<file path="config.mk">
export PLATFORM = asap7
export DESIGN_NAME = instr_mem_loader
export DESIGN_NICKNAME = d
export VERILOG_FILES = /design/src/rtl/instr_mem_loader_pkg.sv /design/src/rtl/instr_mem_loader_serializer.sv /design/src/rtl/instr_mem_loader.sv
export SDC_FILE = /design/constraint.sdc
export NUM_CORES = 1
export LEC_CHECK = 0
export BUFFER_PORTS_ARGS = -buffer_cell BUFx3_ASAP7_75t_R
export CAP_MARGIN = 20
export CORE_MARGIN = 2
export CORE_UTILIZATION = 57
export CORNER = TC
export CTS_CLUSTER_SIZE = 28
export DETAILED_ROUTE_END_ITERATION = 8
export HOLD_SLACK_MARGIN = 15.0
export PLACE_DENSITY = 0.82
export SLEW_MARGIN = 30
export SYNTH_ARGS = -nofsm -noshare
export SYNTH_HDL_FRONTEND = slang
export SYNTH_SLANG_ARGS = --single-unit
</file>
<file path="constraint.sdc">
# times in ps, capacitances in fF
create_clock -name clk -period 394 [get_ports clk]
set_input_delay 78.8 -clock clk [delete_from_list [all_inputs] [get_ports clk]]
set_output_delay 78.8 -clock clk [all_outputs]
set_load 5 [all_outputs]
</file>
<file path="src/rtl/instr_mem_loader_pkg.sv">
// Shared types and constants for the instruction memory loader.
// Optional LOADER_CHECKSUM_EN adds a running word checksum output.
package instr_mem_loader_pkg;

    typedef enum logic [1:0] {
        ST_IDLE   = 2'd0,
        ST_ACCEPT = 2'd1,
        ST_WRITE  = 2'd2,
        ST_DONE   = 2'd3
    } state_e;

    localparam int BYTES_PER_WORD      = 4;
    localparam int DEFAULT_DEPTH_BYTES = 48;
    localparam int BYTE_IDX_W          = 2;

    // Big-endian lane select: index 0 is the most significant byte.
    function automatic logic [7:0] be_byte(
        input logic [31:0]           w,
        input logic [BYTE_IDX_W-1:0] idx
    );
        logic [7:0] b;
        b = 8'h00;
        unique case (idx)
            2'd0: b = w[31:24];
            2'd1: b = w[23:16];
            2'd2: b = w[15:8];
            2'd3: b = w[7:0];
            default: b = 8'h00;
        endcase
        return b;
    endfunction

endpackage

</file>
<file path="src/rtl/instr_mem_loader_serializer.sv">
// Word-to-byte serializer: holds the accepted word and walks its bytes
// most significant first, one per cycle while stepping.
module word_byte_serializer
    import instr_mem_loader_pkg::*;
(
    input  logic                  clk,
    input  logic                  rst,
    input  logic                  load_i,
    input  logic                  step_i,
    input  logic [31:0]           word_i,
    output logic [BYTE_IDX_W-1:0] idx_o,
    output logic [7:0]            byte_o,
    output logic                  last_byte_o
);

    logic [31:0]           word_q, word_d;
    logic [BYTE_IDX_W-1:0] idx_q, idx_d;

    always_comb begin
        word_d = word_q;
        idx_d  = idx_q;
        if (load_i) begin
            word_d = word_i;
            idx_d  = '0;
        end else if (step_i) begin
            idx_d = idx_q + BYTE_IDX_W'(1);
        end
    end

    always_ff @(posedge clk or posedge rst) begin
        if (rst) begin
            word_q <= '0;
            idx_q  <= '0;
        end else begin
            word_q <= word_d;
            idx_q  <= idx_d;
        end
    end

    assign idx_o       = idx_q;
    assign byte_o      = be_byte(word_q, idx_q);
    assign last_byte_o = (idx_q == BYTE_IDX_W'(BYTES_PER_WORD - 1));

endmodule

</file>
<file path="src/rtl/instr_mem_loader.sv">
// Streams 32-bit words into a byte-wide instruction memory, big-endian.
// Define LOADER_CHECKSUM_EN to add a modulo-2^32 checksum of loaded words.
module instr_mem_loader
    import instr_mem_loader_pkg::*;
#(
    parameter int DEPTH_BYTES = DEFAULT_DEPTH_BYTES,
    parameter int ADDR_W      = 32
) (
    input  logic              clk,
    input  logic              rst,
    input  logic              load_start,
    input  logic              word_valid,
    input  logic [31:0]       word_data,
    input  logic              word_last,
    output logic              word_ready,
    output logic              mem_we,
    output logic [ADDR_W-1:0] mem_addr,
    output logic [7:0]        mem_wdata,
    output logic              busy,
    output logic              done,
`ifdef LOADER_CHECKSUM_EN
    output logic [31:0]       checksum,
`endif
    output logic [ADDR_W-1:0] word_count
);

    state_e              state_q, state_d;
    logic [ADDR_W-1:0]   addr_q, addr_d;
    logic [ADDR_W-1:0]   count_q, count_d;
    logic                last_q, last_d;

    logic                in_idle_done;
    logic                in_accept;
    logic                in_write;
    logic                start;
    logic                xfer;
    logic [BYTE_IDX_W-1:0] idx;
    logic [7:0]          ser_byte;
    logic                last_byte;
    logic [ADDR_W-1:0]   byte_addr;
    logic                at_cap;

    assign in_idle_done = (state_q == ST_IDLE) || (state_q == ST_DONE);
    assign in_accept    = (state_q == ST_ACCEPT);
    assign in_write     = (state_q == ST_WRITE);
    assign start        = in_idle_done && load_start;
    assign xfer         = in_accept && word_valid;

    word_byte_serializer u_ser (
        .clk         (clk),
        .rst         (rst),
        .load_i      (xfer),
        .step_i      (in_write),
        .word_i      (word_data),
        .idx_o       (idx),
        .byte_o      (ser_byte),
        .last_byte_o (last_byte)
    );

    assign byte_addr = addr_q + ADDR_W'(idx);
    // The final byte of memory ends the session even without word_last.
    assign at_cap    = (byte_addr == ADDR_W'(DEPTH_BYTES - 1));

    always_comb begin
        state_d = state_q;
        addr_d  = addr_q;
        count_d = count_q;
        last_d  = last_q;
        unique case (state_q)
            ST_IDLE, ST_DONE: begin
                if (load_start) begin
                    state_d = ST_ACCEPT;
                    addr_d  = '0;
                    count_d = '0;
                    last_d  = 1'b0;
                end
            end
            ST_ACCEPT: begin
                if (word_valid) begin
                    last_d  = word_last;
                    state_d = ST_WRITE;
                end
            end
            ST_WRITE: begin
                if (last_byte) begin
                    count_d = count_q + ADDR_W'(1);
                    addr_d  = addr_q + ADDR_W'(BYTES_PER_WORD);
                    state_d = (last_q || at_cap) ? ST_DONE : ST_ACCEPT;
                end
            end
            default: state_d = ST_IDLE;
        endcase
    end

    always_ff @(posedge clk or posedge rst) begin
        if (rst) begin
            state_q <= ST_IDLE;
            addr_q  <= '0;
            count_q <= '0;
            last_q  <= 1'b0;
        end else begin
            state_q <= state_d;
            addr_q  <= addr_d;
            count_q <= count_d;
            last_q  <= last_d;
        end
    end

`ifdef LOADER_CHECKSUM_EN
    logic [31:0] sum_q, sum_d;

    always_comb begin
        sum_d = sum_q;
        if (start) begin
            sum_d = '0;
        end else if (xfer) begin
            sum_d = sum_q + word_data;
        end
    end

    always_ff @(posedge clk or posedge rst) begin
        if (rst) begin
            sum_q <= '0;
        end else begin
            sum_q <= sum_d;
        end
    end

    assign checksum = sum_q;
`endif

    assign word_ready = in_accept;
    assign mem_we     = in_write;
    assign mem_addr   = in_write ? byte_addr : '0;
    assign mem_wdata  = in_write ? ser_byte : 8'h00;
    assign busy       = in_accept || in_write;
    assign done       = (state_q == ST_DONE);
    assign word_count = count_q;

endmodule

</file>
[After elaboration in Yosys (flattened, before gate mapping)]
Cells that the tools add are included.
Storage, ports and cells
  input bits: 37
  word-level logic and storage cells: 50
  register bits: 101
  output and inout bits: 76
Cells by class
  $add $sub $neg: 4
  equality and inequality tests: 10
  reductions and logical operators: 12
  mux-type cells: 18
Operators by type and width (number)
  two-way mux 32 bit: 4
  one-hot mux 32 bit (2 select lines): 2
  adder 32 x 1 -> 32 bit (second input constant): 1
  adder 32 x 2 -> 32 bit: 1
  adder 32 x 3 -> 32 bit (second input constant): 1
  == test 32 x 6 -> 1 bit (second input constant): 1
  one-hot mux 8 bit (4 select lines): 1
  two-way mux 2 bit: 6
  AND reduction 3 bit: 3
  == test 2 bit (second input constant): 4
  two-way mux 8 bit: 1
  one-hot mux 2 bit (3 select lines): 1
  nonzero test 2 bit: 3
  == test 2 x 1 -> 1 bit (second input constant): 2
  zero test 2 bit: 2
  != test 2 bit (second input constant): 2
  adder 2 x 1 -> 2 bit (second input constant): 1
  logical OR 1 bit: 2
  two-way mux 1 bit: 2
  != test 2 x 1 -> 1 bit (second input constant): 1
  one-hot mux 1 bit (2 select lines): 1
  OR reduction 2 bit: 1
  logical AND 1 bit: 1

[Depth between registers and ports, before layout]
Gate-level depths: netlist (run 1).
  depth in word-level cells: 6
  gate-level depth with buffers: 8
  mapped depth without buffers: 6

[Cells and area by module]
Synthesis (run 1) repeated with hierarchy kept, for this count alone.
Second synthesis, totals
  cell total of the unflattened synthesis: 569
  area, all modules: 80.977 µm²
By module, submodules not included
  instr_mem_loader: times used 1, sequential area each 24.640 µm², cells each 400, area each 55.477 µm²
  word_byte_serializer: times used 1, sequential area each 12.889 µm², cells each 169, area each 25.500 µm²

[Worst setup path before layout (run 1)]
OpenSTA, ideal clock, no wires.
  path kind: register to register
  from: reg count_q[5], in the netlist word_count[5]
  to: reg count_q[31], in the netlist word_count[31]
  library setup time: 19.9 ps
  arrival: 313.1 ps
  clock period less this slack: 333.1 ps
  required time: 374.1 ps
  path buffers: 0
  stages on the path, launching flop included: 7
  path slack: 60.9 ps
  cells stage by stage: DFFASRHQNx1 -> OR5x1 -> OR3x1 -> OR4x1 -> OR5x1 -> OAI21x1 -> AND3x2
Between the ends
  cells in the longest elaborated chain, start to end: 3
RTL lines
  from (decl): line instr_mem_loader.sv:29  | logic [ADDR_W-1:0] count_q, count_d;
  from (signal assigned): line instr_mem_loader.sv:104  | count_q <= count_d;
  adder 32 x 1 -> 32 bit: line instr_mem_loader.sv:86  | count_d = count_q + ADDR_W'(1);
  two-way mux 32 bit: line instr_mem_loader.sv:85  | if (last_byte) begin
  one-hot mux 32 bit (2 select lines): line instr_mem_loader.sv:69  | unique case (state_q)
Every way passes these cells. The select of a mux whose other input is x is not followed.
A chain may end at the register's enable or synchronous reset.

[Worst setup path after layout (run 1)]
  from: reg u_ser.idx_q[0], in the netlist u_ser.idx_o[0]
  to: out mem_wdata[4]
Between the ends
  cells in the longest elaborated chain, start to end: 3
  elaborated cells on any way between the ends: 6
  classes of those cells: eq/ne (3); mux (2); reduce/logical (1)
RTL lines
  from (decl): line instr_mem_loader_serializer.sv:17  | logic [BYTE_IDX_W-1:0] idx_q, idx_d;
  from (signal assigned): line instr_mem_loader_serializer.sv:36  | idx_q <= idx_d;
  == test 2 bit, or another cell as far along: line instr_mem_loader_pkg.sv:23  | unique case (idx)
  one-hot mux 8 bit (4 select lines) *: line instr_mem_loader_pkg.sv:23
  two-way mux 8 bit *: line instr_mem_loader.sv:135  | assign mem_wdata = in_write ? ser_byte : 8'h00;
  to (decl): line instr_mem_loader.sv:18  | output logic [7:0] mem_wdata,
Every way passes the cells marked *; elsewhere a longest branch is shown, timed or not.

==> results of run 1 <==
==> Yosys cell counts, drive strengths merged <==
| cell | number |
|---|---|
| DFFASRHQN | 99 |
| INV | 59 |
| NAND2 | 45 |
| OA21 | 41 |
| BUF | 36 |
| AND3 | 35 |
| NOR2 | 34 |
| OR3 | 29 |
| OAI21 | 27 |
| AND2 | 26 |
| AO21 | 23 |
| OA211 | 21 |
| OR4 | 18 |
| XNOR2 | 13 |
| XOR2 | 11 |
| OR2 | 9 |
| OR5 | 6 |
| AND4 | 4 |
| AND5 | 4 |
| AO211 | 3 |
| AOI21 | 3 |
| AOI22 | 2 |
| NOR3 | 1 |
| OA22 | 1 |
| TIEHI | 1 |
==> stage by stage <==
| stage | cell area (µm²) | setup WS [ps] |
|---|---|---|
| final | 97.2 | 11.6 |
| after global routing | 97.2 | 0.135 |
| after CTS | 97.2 | 14.9 |
| after detailed placement | 95.1 | 15.7 |
| after global placement | 95.1 | 23.2 |
| after floorplan | 83.6 | 52.7 |
==> path summary, 6_finish.rpt <==
check | start | end | slack, ps | depth (start not counted)
worst max-delay path | u_ser.idx_o[0]$_DFFE_PP0P_ | mem_wdata[4] | 12 | 5
worst min-delay path | word_data[21] | u_ser.word_q[21]$_DFFE_PP0P_ | 29 | 2
worst max register to register | state_q[0]$_DFFE_PP0P_ | word_count[31]$_DFFE_PP0P_ | 12 | 6
worst min register to register | addr_q[17]$_DFFE_PP0P_ | addr_q[17]$_DFFE_PP0P_ | 70 | 1
max in group asynchronous | rst | state_q[1]$_DFFE_PP0P_ | 243 | 3
min in group asynchronous | rst | word_count[30]$_DFFE_PP0P_ | 41 | 2
==> final cells by class <==
type	count	share of cell area [%]
clock inverter	2	0.150
multi-input combinational	356	37.4
clock buffer	14	1.86
sequential	99	38.6
tap	86	2.58
timing repair buffer	135	12.2
inverter	59	2.69
tie	99	4.46
==> sequential cells by signal, summed over array words and instances, names as in the netlist <==
name,flops
addr_q,30
last_q,1
state_q,2
u_ser.idx_o,2
u_ser.word_q,32
word_count,32
==> cells by family (layout without fill, tap and decap cells) <==
kind of cell,after synthesis,in the layout
AND/OR/NAND/NOR,211,211
flip-flops,99,99
other,1,99
XOR/XNOR,24,24
buffers and inverters,95,210
AO/OA/AOI/OAI,121,121
==> power groups by stage <==
stage / clock network, mW / logic [mW] / registers, mW
after floorplan: 0 / 0.383 / 0.341
after global placement: 0 / 0.436 / 0.350
after detailed placement: 0 / 0.442 / 0.351
after CTS: 0.187 / 0.448 / 0.342
after global routing: 0.195 / 0.470 / 0.346
final: 0.185 / 0.448 / 0.342
==> layer usage <==
layer,up-vias,share of wire (%),global-route usage [%]
M7,-,0,0
M6,0,0,0
M5,0,5.0,3.26
M4,80,11,2.68
M3,360,49,16.2
M2,3140,35,18.4
M1,2160,-,-
==> worst max-delay path: stages, from the launching register on <==
cell and delay, ps:
DFFASRHQNx1 63, BUFx3 55, NAND2x1 17, OA211x2 40, OA21x2 25, BUFx3 23
==> what timing repair did <==
action,CTS,global route
endpoints found under the setup margin,28,0
resized for setup,3,0
setup buffers,1,0
hold endpoints to repair,0,0
==> summary.txt, run 1 <==
Timing
  – Fin crit share: between 90% and 100%
  – Layout Skew: 5.06 ps
  – Count of final setup violators: 0
  – Slew @ Worst Pin: approximately 170 ps
  – Setup TNS: 0 ps
  – Min Tclk post-route: approximately 380 ps
  – Fin. Hold Viols: 0
  – Worst slew margin relative to its limit: 46.8%
  – RSZ-0062 raised after global routing: false
  – Hold_ws: 29.5 ps
  – Slew Limit Fails: 0
  – FMAX: 2610 MHz

Flow run
  – Maxcap violations: 0

Detailed routing
  – Post-Route WL: around 1.7 mm
  – Initial drt markers: ~150
  – M4 wire length: 185 µm
  – Vias per inst: 6.75
  – DR WL/cell: 1.96 µm
  – # DRC: 0
  – Drt pass-1 iters: 3
  – Wire length on M2: 587 µm
  – Final ANT Viol Nets: 0
  – M3 wire length: 809 µm
  – Vias: 5740

Setup path
  – Critical Path End Type: output pin
  – Req. time, crit path: 315 ps
  – WP data arrival: 304 ps
  – Class of the most critical setup path: reg -> out
  – Worst Path Max Fanout: 35
  – Crit start category: flip-flop

Floorplanning
  – Die H: 15.8 µm
  – Site Rows: 43
  – DIE WIDTH: 15.8 µm
  – Starting density of the core: 58.3%
  – I/O pin count: 113
  – Core Box Area: 136 µm²
  – Die ar.: ~250 µm²

Power
  – Power Density: 10000 mW/mm²
  – Pint: 0.592 mW
  – Sw power: 0.383 mW
  – Worst VDD drop: 0.00594 V
  – Seq pwr share: 35.1%
  – Sw Share: 39.3%
  – Clk pwr share: 18.9%
  – Pleak: 78.6 nW
  – Comb pwr share: a little under half
  – Total Power: ~0.98 mW

Placement
  – Post-detail-place hpwl: 1.28 mm
  – Placed cells: 833
  – Gpl congestion: 0.553
  – IO buf count: 112

Global routing
  – Vias in the first global route: 5384
  – Grt ovf: 0
  – Pin count of the biggest net entering global routing: 55
  – Global-route wire length before repair: 2.68 mm
  – Total global-route track usage: 8.25%

Outcome
  – Outcome: finished clean

Layout
  – Proportion of layout cells with a drive suffix above 1: between 30 and 40%
  – Fillers: ~710
  – Most common cell after layout, fill and taps aside: BUFx3
  – Synthesis-to-finish area growth: 22.5%
  – Post-layout util: 71.4%
  – Most frequent cells in the layout: BUFx3 (133), DFFASRHQNx1 (99), TIEHIx1 (99)
  – Final net count: about 800
  – # diodes: 0
  – Multi-input logic area: 36.3 µm²
  – Fin cells: 850
  – Reg area: 37.5 µm²

Logic synthesis
  – Adder-cell area share of the yosys netlist: 0%
  – Number of synthesis warnings: 1
  – Post-synthesis sequential area ratio: 47.3%
  – Synth cell types: 31
  – Leading area contributor after synthesis: DFFASRHQNx1
  – Synth top area cells: DFFASRHQNx1 (47%), OA21x2 (5.3%), NAND2x1 (5.0%)
  – Yosys top cell area share: 47.3%
  – Syn Inst Count: between 500 and 600
  – Simple-Gate Fraction of Synth Area: 24.2%
  – Post-synthesis compound-gate area fraction: 16.8%
  – Synth Cell Area: 79.3 µm²
  – XOR/XNOR share of the synthesized area: under 10%
  – FF+latch count, synth: 99
  – Post-synthesis area per instance: 0.144 µm²
  – Largest family of logic cells by synthesized area: simple AND/OR/NAND/NOR gates

Hold path
  – Worst min path class: in -> reg

Clock network
  – Skew-Pair Late Insertion Delay: 67 ps
  – CTS tree: built
  – Clock transition at path regs: 29 ps
  – Clk sinks: 99
  – Number of H-tree levels: 3
  – Clk root buf: BUFx4
  – CTS Buf Count: 9
  – Hold_buf cts: 0
  – CTS Buffer Depth: 2
(Power assumes the default switching activity.)
==> inputs of run 2 (changes only) <==
- CORE_UTILIZATION: 57 -> 60
- PLACE_DENSITY: 0.82 -> 0.86
- clock period: 394 -> 460 ps (I/O delays scaled with it)
==> summary.txt, run 2 (synthesized netlist as in run 1, its figures left out) <==
Outcome
  – Outcome: finished clean (unchanged)

Timing
  – Layout Skew: 6.75 ps (was 5.06 ps)
  – RSZ-0062 raised after global routing: false (unchanged)
  – Setup TNS: 0 ps (unchanged)
  – Min Tclk post-route: 438 ps
  – Worst slew margin relative to its limit: 57.8% (was 46.8%)
  – Slew Limit Fails: 0 (unchanged)
  – Count of final setup violators: 0 (unchanged)
  – FMAX: 2280 MHz
  – Fin. Hold Viols: 0 (unchanged)
  – Fin crit share: a little over nine tenths
  – Slew @ Worst Pin: 135 ps (was 170 ps)

Power
  – Power Density: 8510 mW/mm² (was 10000 mW/mm²)
  – Pleak: 75.8 nW (was 78.6 nW)
  – Worst VDD drop: 0.00448 V (was 0.00594 V)
  – Total Power: 0.813 mW (was 0.975 mW)

Floorplanning
  – DIE WIDTH: 15.5 µm (was 15.8 µm)
  – Die H: 15.5 µm (was 15.8 µm)
  – Core Box Area: 126 µm² (was 136 µm²)
  – Site Rows: 41 (was 43)
  – I/O pin count: 113 (unchanged)
  – Die ar.: 240 µm² (was 249 µm²)
  – Starting density of the core: 62.9% (was 58.3%)

Placement
  – Post-place instance area: 93.8 µm² (was 95.1 µm²)
  – IO buf count: 112 (unchanged)
  – Post-detail-place hpwl: 1.26 mm (was 1.28 mm)
  – Placed cells: 814 (was 833)
  – Gpl congestion: 0.575 (was 0.553)

Setup path
  – Reg-to-reg setup timing slack: 48 ps (was 12 ps)
  – Crit start category: flip-flop (unchanged)
  – R2R Path End: word_count[31]$_DFFE_PP0P_ (unchanged)
  – R2R cell count: 6 (unchanged)
  – Critical Path End Type: output pin (unchanged)
  – Worst Path Max Fanout: 28 (was 35)
  – Reg-to-Reg Start: state_q[0]$_DFFE_PP0P_ (unchanged)
  – Class of the most critical setup path: reg -> out (unchanged)
  – WP data arrival: 346 ps (was 304 ps)
  – Req. time, crit path: 368 ps (was 315 ps)

Clock network
  – Resized Gates After CTS: 0 (was 3)
  – Number of H-tree levels: 3 (unchanged)
  – Skew-Pair Late Insertion Delay: 71 ps (was 67 ps)
  – Clk root buf: BUFx4 (unchanged)
  – Setup Buffers After CTS: 0 (was 1)
  – Clock transition at path regs: 33 ps (was 29 ps)
  – Clk sinks: 99 (unchanged)
  – Hold_buf cts: 0 (unchanged)
  – CTS Buf Count: 9 (unchanged)
  – CTS tree: built (unchanged)
  – CTS Buffer Depth: 2 (unchanged)

Layout
  – # diodes: 0 (unchanged)
  – Most frequent cells in the layout: BUFx3 (117), DFFASRHQNx1 (99), TIEHIx1 (99) (was BUFx3 (133), DFFASRHQNx1 (99), TIEHIx1 (99))
  – Fin cells: 830 (was 850)
  – Final Cell Area: 95.6 µm² (was 97.2 µm²)
  – Proportion of layout cells with a drive suffix above 1: 34.9% (was 36.3%)
  – Most common cell after layout, fill and taps aside: BUFx3 (unchanged)
  – Synthesis-to-finish area growth: 20.5% (was 22.5%)
  – Final net count: 780 (was 796)
  – Fillers: 675 (was 714)

Detailed routing
  – DR WL/cell: 2.00 µm (was 1.96 µm)
  – Wire length on M2: 563 µm (was 587 µm)
  – # DRC: 0 (unchanged)
  – Vias per inst: 6.89 (was 6.75)
  – M4 wire length: 196 µm (was 185 µm)
  – Initial drt markers: 245 (was 151)
  – Vias: 5721 (was 5740)
  – Drt pass-1 iters: 4 (was 3)
  – M3 wire length: 823 µm (was 809 µm)
  – Final ANT Viol Nets: 0 (unchanged)
  – Post-Route WL: 1.66 mm (was 1.67 mm)

Flow run
  – Maxcap violations: 0 (unchanged)

Global routing
  – Grt ovf: 0 (unchanged)
  – Pin count of the biggest net entering global routing: 65 (was 55)
  – Global-route wire length before repair: 2.63 mm (was 2.68 mm)
  – Total global-route track usage: 8.27% (was 8.25%)
  – Vias in the first global route: 5144 (was 5384)

Hold path
  – Worst min path class: in -> async (was in -> reg)
-- run 2: cell types whose count changed in the layout (fill, tap and decap cells not counted), sizes merged --
cell / change
BUF: -20
INV: +4
-- run 2: worst max-delay path, cell delays in order (launching register included) --
cell and delay, ps:
DFFASRHQNx1 85, INVx1 36, NAND2x1 30, BUFx3 64, NOR2x1 24, BUFx3 29
-- run 2: metrics by stage --
stage	setup WS (ps)	utilization, %	hold slack (ps)
2_1_floorplan	105	-	64.5
3_3_place_gp	68.9	74.3	68.9
3_5_place_dp	60.1	74.3	70.7
4_1_cts	21.5	75.8	37.0
5_1_grt	4.38	75.8	32.4
6_report	22.0	75.8	34.8
-- run 2: where the power goes --
group	total (mW)	internal, mW	switching (mW)
logic	0.369	0.166	0.202
registers	0.297	0.257	0.0405
clock network	0.147	0.0521	0.0952
-- run 2: worst max-delay path by stage --
stage                                  to                   start  slack (ps)  cells past startpoint
6_report                     mem_addr[27]  state_q[1]$_DFFE_PP0P_          22                      5
5_1_grt                       mem_addr[4]  state_q[1]$_DFFE_PP0P_           4                      5
4_1_cts                       mem_addr[5]  state_q[1]$_DFFE_PP0P_          21                      5
3_5_place_dp   word_count[31]$_DFFE_PP0P_  state_q[0]$_DFFE_PP0P_          60                      6
3_3_place_gp   word_count[31]$_DFFE_PP0P_  state_q[0]$_DFFE_PP0P_          69                      6
2_1_floorplan      addr_q[10]$_DFFE_PP0P_                     rst         105                      1
-- run 2: layout make-up --
cell class              count  area [µm²]  share of cell area [%]
clock buffers              10        1.09                    1.14
clock inverters             6       0.685                   0.717
inverters                  59        2.61                    2.73
multi-input cells         356        36.3                    38.0
flip-flops and latches     99        37.5                    39.3
well taps                  82        2.39                    2.50
tie cells                  99        4.33                    4.53
repair buffers            119        10.6                    11.1
-- run 2: metal layers --
metal  vias up  global-route usage (%)  share of wire (%)
M7           -                       0                  0
M6           0                       0                  0
M5           2                    2.86                4.7
M4          82                    4.10                 12
M3         388                    16.2                 50
M2        3120                    17.6                 34
M1        2129                       -                  -
==> inputs of run 3 (changes only) <==
- CORE_ASPECT_RATIO: unset -> 2
- MAX_ROUTING_LAYER: unset -> M5
- REMOVE_ABC_BUFFERS: unset -> 1
==> summary.txt, run 3 (synthesized netlist as in run 1, its figures left out) <==
Detailed routing
  – DR WL/cell: 2.01 µm (was 2.00 µm)
  – M4 wire length: 174 µm (was 196 µm)
  – Initial drt markers: 221 (was 245)
  – Highest routed metal layer: M5
  – Post-Route WL: 1.74 mm (was 1.66 mm)
  – Vias per inst: 6.62 (was 6.89)
  – M3 wire length: 940 µm (was 823 µm)
  – Wire length on M2: 546 µm (was 563 µm)
  – Final ANT Viol Nets: 0 (unchanged)
  – # DRC: 0 (unchanged)
  – Vias: 5741 (was 5721)
  – Drt pass-1 iters: 4 (unchanged)

Power
  – Worst VDD drop: 0.00294 V (was 0.00448 V)
  – Power Density: 8560 mW/mm² (was 8510 mW/mm²)
  – Pint: 0.503 mW (was 0.475 mW)
  – Total Power: 0.830 mW (was 0.813 mW)
  – Sw power: 0.327 mW (was 0.338 mW)
  – Pleak: 76.1 nW (was 75.8 nW)
  – Sw Share: 39.4% (was 41.6%)
  – Seq pwr share: 35.1% (was 36.6%)
  – Clk pwr share: 19.3% (was 18.1%)
  – Comb pwr share: 45.6% (was 45.3%)

Hold path
  – Worst min path class: in -> reg (was in -> async)

Timing
  – RSZ-0062 raised after global routing: false (unchanged)
  – Fin. Hold Viols: 0 (unchanged)
  – Count of final setup violators: 0 (unchanged)
  – Setup TNS: 0 ps (unchanged)
  – Worst slew margin relative to its limit: 28.8% (was 57.8%)
  – Slew @ Worst Pin: 228 ps (was 135 ps)
  – Fin crit share: 93.9% (was 95.2%)
  – Final setup margin: 28.0 ps (was 22.0 ps)
  – Slew Limit Fails: 0 (unchanged)
  – FMAX: 2320 MHz (was 2280 MHz)
  – Layout Skew: 4.66 ps (was 6.75 ps)
  – Min Tclk post-route: 432 ps (was 438 ps)
  – Hold_ws: 41.9 ps (was 34.8 ps)

Setup path
  – Buf/Inv on CP: 3 (unchanged)
  – Req. time, crit path: 368 ps (about the same)
  – Critical Path Max Stage Delay: 84 ps (was 85 ps)
  – Top cell by count, worst path: BUFx3 (unchanged)
  – Critical Path End Type: output pin (unchanged)
  – Crit start category: flip-flop (unchanged)
  – Worst Path Max Fanout: 29 (was 28)
  – WP data arrival: 340 ps (was 346 ps)
  – Crit-path cells: INVx1, NAND2x1, BUFx3, NOR2x1, BUFx3 (unchanged)
  – Crit-path slowest cell: DFFASRHQNx1 (unchanged)
  – Largest delay share family, worst path: buffers and inverters (unchanged)
  – Class of the most critical setup path: reg -> out (unchanged)

Clock network
  – Clock transition at path regs: 30 ps (was 33 ps)
  – CTS Buf Count: 9 (unchanged)
  – CTS tree: built (unchanged)
  – Resized Gates After CTS: 0 (unchanged)
  – Skew-Pair Late Insertion Delay: 66 ps (was 71 ps)
  – Clk sinks: 99 (unchanged)
  – Hold_buf cts: 0 (unchanged)
  – CTS Buffer Depth: 2 (unchanged)
  – Setup Buffers After CTS: 0 (unchanged)
  – Number of H-tree levels: 3 (unchanged)
  – Clk root buf: BUFx4 (unchanged)

Floorplanning
  – Core Box Area: 128 µm² (was 126 µm²)
  – Die H: 20.3 µm (was 15.5 µm)
  – I/O pin count: 113 (unchanged)
  – DIE WIDTH: 12.1 µm (was 15.5 µm)
  – Die ar.: 246 µm² (was 240 µm²)
  – Starting density of the core: 61.9% (was 62.9%)
  – Site Rows: 59 (was 41)

Layout
  – Most frequent cells in the layout: BUFx3 (118), DFFASRHQNx1 (99), TIEHIx1 (99) (was BUFx3 (117), DFFASRHQNx1 (99), TIEHIx1 (99))
  – Synthesis-to-finish area growth: 22.2% (was 20.5%)
  – Final net count: 781 (was 780)
  – Most common cell after layout, fill and taps aside: BUFx3 (unchanged)
  – Final Cell Area: 96.9 µm² (was 95.6 µm²)
  – Proportion of layout cells with a drive suffix above 1: 35.0% (was 34.9%)
  – Post-layout util: 75.6% (was 75.8%)
  – # diodes: 0 (unchanged)
  – Fin cells: 867 (was 830)

Placement
  – Placed cells: 851 (was 814)
  – Post-place instance area: 94.9 µm² (was 93.8 µm²)
  – Worst slack, placed: 90.0 ps (was 60.1 ps)
  – Gpl congestion: 0.623 (was 0.575)
  – IO buf count: 112 (unchanged)
  – Post-detail-place hpwl: 1.33 mm (was 1.26 mm)

Flow run
  – Maxcap violations: 0 (unchanged)

Global routing
  – Pin count of the biggest net entering global routing: 100 (was 65)
  – Vias in the first global route: 5313 (was 5144)
  – Global-route wire length before repair: 2.76 mm (was 2.63 mm)
  – Total global-route track usage: 11.1% (was 8.27%)
  – Grt ovf: 0 (unchanged)

Outcome
  – Outcome: finished clean (unchanged)
==> run 3: power groups by stage <==
stage / combinational [mW] / clock [mW] / sequential (mW)
final: 0.378 / 0.160 / 0.291
after floorplan: 0.287 / 0 / 0.310
after global routing: 0.394 / 0.168 / 0.294
after CTS: 0.378 / 0.160 / 0.292
after detailed placement: 0.376 / 0 / 0.298
after global placement: 0.371 / 0 / 0.297
==> run 3: worst register-to-register path: stages (launching register included) <==
cell,delay (ps)
DFFASRHQNx1,86
XNOR2x2,43
NAND2x1,34
BUFx6f,41
AO211x2,45
OR5x1,58
XOR2x2,38
AND2x2,19
==> run 3: area by class of cell <==
class | count | area, µm²
fill | 679 | 31.3
inverter | 59 | 2.61
clock buffer | 14 | 1.85
tap | 118 | 3.44
sequential | 99 | 37.5
timing repair buffer | 120 | 10.6
tie | 99 | 4.33
multi-input combinational | 356 | 36.3
clock inverter | 2 | 0.160
==> run 3: path summary, 6_finish.rpt <==
| path | from | cells after the start | slack [ps] | to |
|---|---|---|---|---|
| worst max-delay path | state_q[1]$_DFFE_PP0P_ | 5 | 28 | mem_addr[24] |
| worst min-delay path | word_data[29] | 2 | 42 | u_ser.word_q[29]$_DFFE_PP0P_ |
| worst max register to register | state_q[1]$_DFFE_PP0P_ | 7 | 80 | addr_q[16]$_DFFE_PP0P_ |
| worst min register to register | addr_q[17]$_DFFE_PP0P_ | 1 | 69 | addr_q[17]$_DFFE_PP0P_ |
| max in group asynchronous | rst | 3 | 333 | word_count[2]$_DFFE_PP0P_ |
| min in group asynchronous | rst | 3 | 49 | u_ser.word_q[14]$_DFFE_PP0P_ |
==> run 3: per-layer routing <==
metal	vias up	global-route usage (%)
M4	74	2.28
M2	3145	17.2
M1	2130	-
M7	-	-
M6	0	-
M5	0	2.84
M3	392	18.9
